$ cat src/rtl/boot_mem.sv
// Single-port program/data memory with a length-prefixed boot loader.
// Clears the array, loads the image at BOOT_BASE, then releases the CPU and serves 1-cycle reads.
module boot_mem #(
   parameter int unsigned ADDR_WIDTH = 6,
   parameter int unsigned DATA_WIDTH = 16,
   parameter int unsigned BOOT_BASE  = 8
) (
   input  logic                  clk,
   input  logic                  rst,
   input  logic                  ld_valid,
   input  logic [DATA_WIDTH-1:0] ld_data,
   output logic                  ld_ready,
   output logic                  cpu_rst_n,
   input  logic                  mem_we,
   input  logic [ADDR_WIDTH-1:0] mem_addr,
   input  logic [DATA_WIDTH-1:0] mem_data,
   output logic [DATA_WIDTH-1:0] mem_in,
   output logic                  boot_done,
   output logic                  boot_err
);

   localparam int unsigned           DEPTH     = 1 << ADDR_WIDTH;
   localparam logic [DATA_WIDTH-1:0] MAX_LEN   = DATA_WIDTH'(DEPTH - BOOT_BASE);
   localparam logic [ADDR_WIDTH-1:0] LAST_ADDR = '1;
   localparam logic [ADDR_WIDTH-1:0] BASE_ADDR = ADDR_WIDTH'(BOOT_BASE);

   typedef enum logic [2:0] {S_CLEAR, S_HDR, S_LOAD, S_RUN, S_ERR} state_e;

   state_e                  state_q, state_d;
   logic [ADDR_WIDTH-1:0]   clr_q, clr_d;
   logic [ADDR_WIDTH-1:0]   wptr_q, wptr_d;
   logic [DATA_WIDTH-1:0]   rem_q, rem_d;
   logic [DATA_WIDTH-1:0]   mem_in_q, mem_in_d;
   logic                    ld_ready_q, ld_ready_d;
   logic                    cpu_rst_n_q, cpu_rst_n_d;
   logic                    accept;
   logic                    ram_we;
   logic [ADDR_WIDTH-1:0]   ram_addr;
   logic [DATA_WIDTH-1:0]   ram_wdata;
   logic [DATA_WIDTH-1:0]   ram_q [DEPTH];

   assign accept = ld_valid & ld_ready_q;

   always_ff @(posedge clk) begin
      if (rst) begin
         state_q     <= S_CLEAR;
         clr_q       <= '0;
         wptr_q      <= '0;
         rem_q       <= '0;
         ld_ready_q  <= 1'b0;
         cpu_rst_n_q <= 1'b0;
         mem_in_q    <= '0;
      end else begin
         state_q     <= state_d;
         clr_q       <= clr_d;
         wptr_q      <= wptr_d;
         rem_q       <= rem_d;
         ld_ready_q  <= ld_ready_d;
         cpu_rst_n_q <= cpu_rst_n_d;
         mem_in_q    <= mem_in_d;
      end
   end

   // Array has no reset; the CLEAR sweep is what initialises it.
   always_ff @(posedge clk) begin
      if (ram_we) ram_q[ram_addr] <= ram_wdata;
   end

   always_comb begin
      state_d = state_q;
      clr_d   = clr_q;
      wptr_d  = wptr_q;
      rem_d   = rem_q;
      case (state_q)
         S_CLEAR: begin
            clr_d = clr_q + 1'b1;
            if (clr_q == LAST_ADDR) state_d = S_HDR;
         end
         S_HDR: begin
            if (accept) begin
               if (ld_data > MAX_LEN)  state_d = S_ERR;
               else if (ld_data == '0) state_d = S_RUN;
               else begin
                  state_d = S_LOAD;
                  wptr_d  = BASE_ADDR;
                  rem_d   = ld_data;
               end
            end
         end
         S_LOAD: begin
            if (accept) begin
               wptr_d = wptr_q + 1'b1;
               rem_d  = rem_q - 1'b1;
               if (rem_q == DATA_WIDTH'(1)) state_d = S_RUN;
            end
         end
         default: state_d = state_q;
      endcase
   end

   // Registered handshake/release flags follow the next state so they line up with it.
   always_comb begin
      ld_ready_d  = (state_d == S_HDR) || (state_d == S_LOAD);
      cpu_rst_n_d = (state_d == S_RUN);
      mem_in_d    = (state_q == S_RUN) ? ram_q[mem_addr] : '0;
      ram_we      = 1'b0;
      ram_addr    = '0;
      ram_wdata   = '0;
      case (state_q)
         S_CLEAR: begin
            ram_we   = 1'b1;
            ram_addr = clr_q;
         end
         S_LOAD: begin
            ram_we    = accept;
            ram_addr  = wptr_q;
            ram_wdata = ld_data;
         end
         S_RUN: begin
            ram_we    = mem_we;
            ram_addr  = mem_addr;
            ram_wdata = mem_data;
         end
         default: ram_we = 1'b0;
      endcase
      if (rst) ram_we = 1'b0;
      boot_done = (state_q == S_RUN);
      boot_err  = (state_q == S_ERR);
   end

   assign ld_ready  = ld_ready_q;
   assign cpu_rst_n = cpu_rst_n_q;
   assign mem_in    = mem_in_q;

endmodule
$ cat config.mk
export PLATFORM = ihp-sg13g2
export DESIGN_NAME = boot_mem
export DESIGN_NICKNAME = d
export VERILOG_FILES = /design/src/rtl/boot_mem.sv
export SDC_FILE = /design/constraint.sdc
export NUM_CORES = 1
export LEC_CHECK = 0
export BUFFER_PORTS_ARGS = -buffer_cell sg13g2_buf_2
export CAP_MARGIN = 40
export CORE_ASPECT_RATIO = 1.1
export CORE_MARGIN = 24
export CORE_UTILIZATION = 40
export CTS_BUF_LIST = sg13g2_buf_4 sg13g2_buf_8
export DETAILED_ROUTE_END_ITERATION = 10
export GPL_TIMING_DRIVEN = 0
export PLACE_DENSITY = 0.56
export SLEW_MARGIN = 20
export SYNTH_ARGS = -nofsm -noshare
export SYNTH_HDL_FRONTEND = slang
export SYNTH_SLANG_ARGS = --single-unit
$ cat constraint.sdc
create_clock -name clk -period 1.7 [get_ports clk]
set_input_delay 0 -clock clk [delete_from_list [all_inputs] [get_ports clk]]
set_output_delay 0 -clock clk [all_outputs]
set_load 0.02 [all_outputs]
==> flow_metrics.env, run 1 <==
export IMPL_layout_common_cells="tiehi (1073), dfrbpq_1 (1071), mux2_1 (1052), buf_8 (483), mux4_1 (300)"
export IMPL_gp_congestion=0.495
export IMPL_period_share=1.12
export IMPL_cts_tree="done"
export IMPL_synthesis_area_um2=94200
export IMPL_synth_compound_area_frac=0.0130
export IMPL_finalSetupViolCount=981
export IMPL_cts_buffers_inserted=184
export IMPL_cell_internal_pwr_mw=43.9
export IMPL_power_density_nw_per_um2=416
export IMPL_wl_per_cell_um=51.7
export IMPL_boundaryPins=62
export IMPL_dr_total_vias=33400
export IMPL_synthSimpleGateAreaFrac=0.0323
export IMPL_hold_slack_ps=112
export IMPL_die_y_um=557
export IMPL_n_tap_cell=0
export IMPL_synth_cells=3312
export IMPL_track_usage=0.122
export IMPL_power_mw=52.2
export IMPL_slew_headroom=0.775
export IMPL_dpl_hpwl_um=211000
export IMPL_cts_buffer_depth=4
export IMPL_final_setup_worst_slack_ps=-203
export IMPL_grt_pass1_wl_um=358000
export IMPL_violations="fanout limit, setup timing"
export IMPL_antenna_found_initial=0
export IMPL_vdd_drop_max_v=0.0173
export IMPL_ys_ff_latch=1073
export IMPL_max_cap_violations=0
export IMPL_syn_to_final_growth_pct=33.4
export IMPL_final_util=0.541
export IMPL_leakage_nw=7890
export IMPL_worstPathMaxFanout=7
export IMPL_drive_gt1_frac=0.220
export IMPL_postRouteAntennaNets=0
export IMPL_first_global_vias=33600
export IMPL_first_pass_iters=5
export IMPL_power_frac_comb=0.049
export IMPL_start_util=0.405
export IMPL_crit_type="flip-flop to flip-flop"
export IMPL_p_sw_frac=0.159
export IMPL_die_w_um=511
export IMPL_clock_fmax_mhz=525
export IMPL_ys_seq_area_frac=0.558
export IMPL_synth_comb_area_leader="multiplexers"
export IMPL_clk_pin_slew_worst_paths_ps=40
export IMPL_cp_arrival_ps=2270
export IMPL_root_buffer="buf_8"
export IMPL_placed_cell_area_um2=105000
export IMPL_synth_cell_types=39
export IMPL_pwr_share_clk=0.293
export IMPL_hold_path_class="primary input to flip-flop"
export IMPL_tightest_slew_ps=564
export IMPL_viasPerCell=6.25
export IMPL_cp_end_kind="flip-flop"
export IMPL_final_net_count=5366
export IMPL_syn_avg_cell_area_um2=28.4
export IMPL_pre_cts_slack_ps=-2880
export IMPL_power_switching_mw=8.30
export IMPL_synth_xor_area_frac=0.00200
export IMPL_htreeDepth=5
export IMPL_final_area_um2=126000
export IMPL_muxShareOfSynthArea=0.324
export IMPL_fp_row_count=133
export IMPL_grt_max_degree=17
export IMPL_crit_required_ps=2060
export IMPL_tns_ps=-101040
export IMPL_status="finished with violations"
export IMPL_seqPwrFrac=0.657
export IMPL_layout_commonest_cell="tiehi"
export IMPL_finalClockSkew_ps=25.4
export IMPL_finalNonFillerCells=5340
export IMPL_drv_slew=0
export IMPL_drv_fanout=2
export IMPL_drtIter0Drc=2419
export IMPL_overflow=0
export IMPL_cp_start_kind="flip-flop"
export IMPL_clk_latency_ps=490
export IMPL_wl_um=276000
export IMPL_core_area_um2=232000
export IMPL_hold_viol_final=0
export IMPL_ys_warn_count=1
export IMPL_cts_sinks=1073
export IMPL_placedCellCount=4730
export IMPL_drc=0
export IMPL_synth_main_ff_cell="dfrbpq_1"
export IMPL_dieArea_um2=284000
export IMPL_rsz0062_at_grt="true"
export IMPL_period_needed_ps=1900
export IMPL_port_buffers=54
sequential cells by signal, indices dropped and copies added, names as in the netlist:
signal / cells
clr_q: 6
rem_q: 16
mem_in: 16
ram_q: 1024
cpu_rst_n: 1
ld_ready: 1
wptr_q: 6
state_q: 3
repair_timing:
action | 4_1_cts | 5_1_grt
cloned | 0 | 0
gates resized for setup | 889 | 324
setup buffers | 174 | 232
setup endpoints to repair | 1056 | 1024
hold buffers | 21 | 1
pin swaps | 53 | 58
endpoints found under the hold margin | 35 | 3
layout make-up:
| class | count | area (µm²) |
|---|---|---|
| Fill cell | 11500 | 107000 |
| Sequential cell | 1073 | 52600 |
| Multi-Input combinational cell | 1810 | 35200 |
| Timing Repair Buffer | 762 | 15900 |
| Buffer | 390 | 9410 |
| Tie cell | 1073 | 7790 |
| Clock buffer | 192 | 4530 |
| Inverter | 30 | 167 |
| Antenna cell | 7 | 38.1 |
| Clock inverter | 3 | 18.1 |
kinds of logic after synthesis:
group / after synthesis
xor+xnor: 13
buf+inv: 428
flops: 1073
other cells: 1
compound gates: 123
mux: 1353
simple gates: 321
synthesized netlist by cell type (30+ instances only):
cell type | number | area (µm²)
buf_8 | 94 | 2220
mux4_1 | 300 | 11400
a21oi_1 | 32 | 290
buf_1 | 44 | 319
dfrbpq_1 | 1073 | 52600
mux2_1 | 1052 | 19100
inv_1 | 30 | 163
buf_4 | 131 | 1900
nand2_1 | 46 | 334
buf_2 | 106 | 962
nor2_1 | 66 | 479
o21ai_1 | 54 | 490
metal layers:
layer | vias up | GRT usage | wire [µm]
Metal1 | 16400 | - | -
Metal2 | 16100 | 0.283 | 139000
Metal3 | 851 | 0.202 | 125000
Metal4 | 41 | 0.00751 | 11000
Metal5 | - | 0.000833 | 672
power by group through the flow:
| stage | sequential (mW) | combinational [mW] | clock, mW |
|---|---|---|---|
| global route | 34.3 | 2.69 | 16.2 |
| CTS | 34.3 | 2.47 | 15.2 |
| global placement | 34.7 | 2.11 | 0 |
| detailed placement | 34.7 | 2.31 | 0 |
| floorplan | 34.7 | 1.50 | 0 |
| finish | 34.3 | 2.58 | 15.3 |
final timing paths:
| check | startpoint | endpoint | slack (ps) | cells after the start |
|---|---|---|---|---|
| worst min register to register | rem_q[12] | rem_q[12] | 310 | 2 |
| worst max register to register | state_q[0] | ram_q[10][9] | -200 | 14 |
| worst max-delay path | state_q[0] | ram_q[10][9] | -200 | 14 |
| worst min-delay path | mem_data[5] | ram_q[11][5] | 110 | 6 |
worst max-delay path: stages, from the launching register on:
cell	delay (ps)
dfrbpq_2	220
buf_16	90
buf_16	70
or2_2	160
nor2_2	120
buf_8	110
buf_16	70
buf_1	80
nand2_1	60
o21ai_1	170
buf_4	250
buf_16	110
buf_1	90
buf_8	80
mux2_1	90
(Power assumes the default switching activity.)
==> inputs of run 2 (changes only) <==
--- a/config.mk
+++ b/config.mk
@@ -7,2 +7,3 @@
 export LEC_CHECK = 0
+export ABC_AREA = 1
 export BUFFER_PORTS_ARGS = -buffer_cell sg13g2_buf_2
@@ -15,3 +16,4 @@
 export GPL_TIMING_DRIVEN = 0
-export PLACE_DENSITY = 0.56
+export MAX_ROUTING_LAYER = Metal4
+export PLACE_DENSITY = 0.55
 export SLEW_MARGIN = 20
==> constraint.sdc (replaced) <==
create_clock -name clk -period 1.7 [get_ports clk]
set_input_delay 0.34 -clock clk [delete_from_list [all_inputs] [get_ports clk]]
set_output_delay 0.34 -clock clk [all_outputs]
set_load 0.02 [all_outputs]
==> run 2 against run 1 <==
The run still ends with fanout limit, setup timing unresolved; die area up 8.0%; critical endpoint is now mem_in[14]; critical path type is now primary input to flip-flop; highest routed layer is now Metal4; count of clock-buffer cells in the layout down 1; hold slack gained 46 ps; critical path depth is 2 higher; largest cell class unchanged.
==> flow_metrics.env, run 2 <==
export IMPL_layout_common_cells="nand2_1 (1591), o21ai_1 (1195), tiehi (1073), dfrbpq_1 (1070), nand3_1 (589)"
export IMPL_finalClockSkew_ps=27.8
export IMPL_ys_ff_latch=1073
export IMPL_clk_latency_ps=520
export IMPL_yosys_cell_count_top_type="nand2_1"
export IMPL_rr_startpoint="state_q[1]"
export IMPL_max_cap_violations=0
export IMPL_hold_slack_ps=158
export IMPL_clock_fmax_mhz=477
export IMPL_crit_family="buffers and inverters"
export IMPL_first_pass_iters=9
export IMPL_placedCellCount=8003
export IMPL_root_buffer="buf_8"
export IMPL_setup_worst_path_end="mem_in[14]"
export IMPL_syn_to_final_growth_pct=37.1
export IMPL_post_synth_most_frequent_cells="nand2_1 (1801), o21ai_1 (1195), dfrbpq_1 (1073), nand3_1 (589), a21oi_1 (251)"
export IMPL_muxShareOfSynthArea=0.000354
export IMPL_drtIter0Drc=9959
export IMPL_pre_cts_slack_ps=-2230
export IMPL_vdd_drop_max_v=0.0142
export IMPL_start_util=0.404
export IMPL_port_buffers=53
export IMPL_overflow=0
export IMPL_tightest_slew_ps=545
export IMPL_drv_fanout=3
export IMPL_synthesis_area_um2=102000
export IMPL_slew_headroom=0.783
export IMPL_status="finished with violations"
export IMPL_synthSimpleGateAreaFrac=0.229
export IMPL_wl_per_cell_um=57.2
export IMPL_ys_top_cells_by_area="dfrbpq_1 (51%), nand2_1 (13%), o21ai_1 (11%)"
export IMPL_worstPathMaxFanout=8
export IMPL_crit_cells=16
export IMPL_gp_congestion=0.784
export IMPL_rr_worst_depth=18
export IMPL_cp_num_buf_inv=10
export IMPL_track_usage=0.272
export IMPL_grt_pass1_wl_um=615000
export IMPL_grt_max_degree=17
export IMPL_leakage_nw=8210
export IMPL_synth_comb_area_leader="simple AND/OR/NAND/NOR gates"
export IMPL_yosysTopAreaCell="dfrbpq_1"
export IMPL_viasPerCell=7.13
export IMPL_register_area_um2=52600
export IMPL_htreeDepth=5
export IMPL_die_y_um=579
export IMPL_dr_total_vias=60500
export IMPL_clk_pin_slew_worst_paths_ps=30
export IMPL_finalNonFillerCells=8489
export IMPL_first_global_vias=53500
export IMPL_rsz0062_at_grt="true"
export IMPL_period_share=1.23
export IMPL_regMostFlops="ram_q"
export IMPL_final_net_count=8516
export IMPL_antenna_found_initial=12
export IMPL_cp_arrival_ps=2450
export IMPL_ys_warn_count=1
export IMPL_cts_buffers_inserted=184
export IMPL_path_cells="buf_16 -> buf_16 -> inv_8 -> buf_16 -> buf_4 -> buf_4 -> buf_4 -> buf_8 -> buf_4 -> buf_8 -> o21ai_1 -> nand3_1 -> nand3_1 -> nand3_1 -> a21oi_1 -> nor2_2"
export IMPL_synth_cell_types=35
export IMPL_crit_type="primary input to flip-flop"
export IMPL_drv_slew=0
export IMPL_cp_start_kind="primary input"
export IMPL_final_setup_worst_slack_ps=-396
export IMPL_worst_path_most_repeated_cell="buf_4"
export IMPL_cts_tree="done"
export IMPL_core_area_um2=253000
export IMPL_wl_um=485000
export IMPL_synth_xor_area_frac=0.00113
export IMPL_die_w_um=530
export IMPL_r2r_end="ram_q[55][2]"
export IMPL_violations="fanout limit, setup timing"
export IMPL_n_tap_cell=0
export IMPL_critPathSlowestCell="nand3_1"
export IMPL_period_needed_ps=2100
export IMPL_n_fill_cell=13700
export IMPL_hold_path_class="primary input to flip-flop"
export IMPL_synth_compound_area_frac=0.131
export IMPL_ys_seq_area_frac=0.513
export IMPL_multi_input_area_um2=37900
export IMPL_boundaryPins=62
export IMPL_cp_startpoint="mem_addr[2]"
export IMPL_crit_required_ps=2060
export IMPL_fp_row_count=139
export IMPL_synth_top_area_frac=0.513
export IMPL_synth_main_ff_cell="dfrbpq_1"
export IMPL_syn_avg_cell_area_um2=16.2
export IMPL_drc=0
export IMPL_finalSetupViolCount=1037
export IMPL_max_stage_delay_ps=400
export IMPL_cts_buffer_depth=4
export IMPL_dpl_hpwl_um=377000
export IMPL_dieArea_um2=307000
export IMPL_largest_reg_flops=1024
export IMPL_rrSetupSlack_ps=-190
export IMPL_cts_sinks=1073
export IMPL_power_density_nw_per_um2=392
export IMPL_synth_cells=6326
export IMPL_postRouteAntennaNets=0
export IMPL_hold_viol_final=0
export IMPL_drive_gt1_frac=0.217
export IMPL_layout_commonest_cell="nand2_1"
export IMPL_cp_end_kind="flip-flop"
run 2: cell types whose count changed after synthesis, moves of 74 or more:
| cell | previous run | this run |
|---|---|---|
| mux2_1 | 1052 | 2 |
| buf_1 | 44 | 146 |
| buf_4 | 131 | 49 |
| mux4_1 | 300 | 0 |
| o21ai_1 | 54 | 1195 |
| nand3_1 | 29 | 589 |
| nand2b_1 | 16 | 200 |
| buf_2 | 106 | 180 |
| a21oi_1 | 32 | 251 |
| inv_1 | 30 | 189 |
| nand2_2 | 16 | 94 |
| nand2_1 | 46 | 1801 |
run 2: layout make-up:
class / instances / area share
repair buffers: 914 / 0.150
diodes: 6 / 0.000233
plain buffers: 614 / 0.109
multi-input cells: 4414 / 0.270
clock buffers: 191 / 0.0321
tie cells: 1073 / 0.0555
inverters: 200 / 0.00833
clock inverters: 4 / 0.000194
flip-flops and latches: 1073 / 0.374
run 2: timing repair:
item,CTS,global route
hold endpoints to repair,2,0
hold buffers,3,0
pin swaps,218,74
setup endpoints to repair,1056,1050
gates resized for setup,2201,211
setup buffers,248,72
run 2: where the power goes:
group | internal [mW] | switching (mW)
Sequential | 34.2 | 0.0232
Combinational | 1.72 | 3.42
Clock | 8.32 | 7.45
run 2: through the flow:
stage	utilization	cell area, µm²	TNS (ps)	total power [mW]
floorplan	-	110000	0	36.1
global placement	0.437	111000	-473390	37.7
detailed placement	0.454	115000	-1345590	38.2
CTS	0.545	138000	-72280	54.1
global route	0.554	140000	-205390	55.6
finish	0.554	140000	-127680	55.1
run 2: logic make-up (layout without fill, tap and decap cells):
logic type,count (synthesis),count (layout)
simple gates,2933,2933
compound gates,1471,1471
flops,1073,1073
buf+inv,838,1923
xor+xnor,8,8
mux,2,2
other cells,1,1079
run 2: worst register-to-register path, stage delays in order, from the launching register on:
cell and delay (ps):
dfrbpq_2 210, inv_4 30, nor3_2 110, buf_8 110
buf_8 70, buf_16 70, a21oi_2 70, a21oi_2 100
nand2_2 110, buf_8 100, nor2_2 90, buf_16 120
buf_16 90, buf_16 90, nand2_2 50, buf_8 100
buf_16 80, buf_16 70, o21ai_1 100
run 2: how the worst min path moves through the flow:
| stage | slack [ps] | endpoint | depth (start not counted) | startpoint |
|---|---|---|---|---|
| global placement | 270 | ram_q[27][10] | 2 | ram_q[27][10] |
| CTS | 50 | rem_q[2] | 4 | ld_data[2] |
| detailed placement | 280 | wptr_q[2] | 2 | wptr_q[2] |
| floorplan | 260 | ram_q[27][2] | 2 | ram_q[27][2] |
| finish | 160 | rem_q[2] | 4 | ld_data[2] |
| global route | 40 | rem_q[2] | 4 | ld_data[2] |
run 2: layer usage:
layer | routed length [µm] | GRT usage | share of wire | vias up
Metal4 | 72300 | 0.0354 | 0.15 | 0
Metal2 | 187000 | 0.431 | 0.39 | 29800
Metal3 | 226000 | 0.335 | 0.47 | 5802
Metal1 | - | - | - | 24900
Metal5 | 0 | - | 0 | -
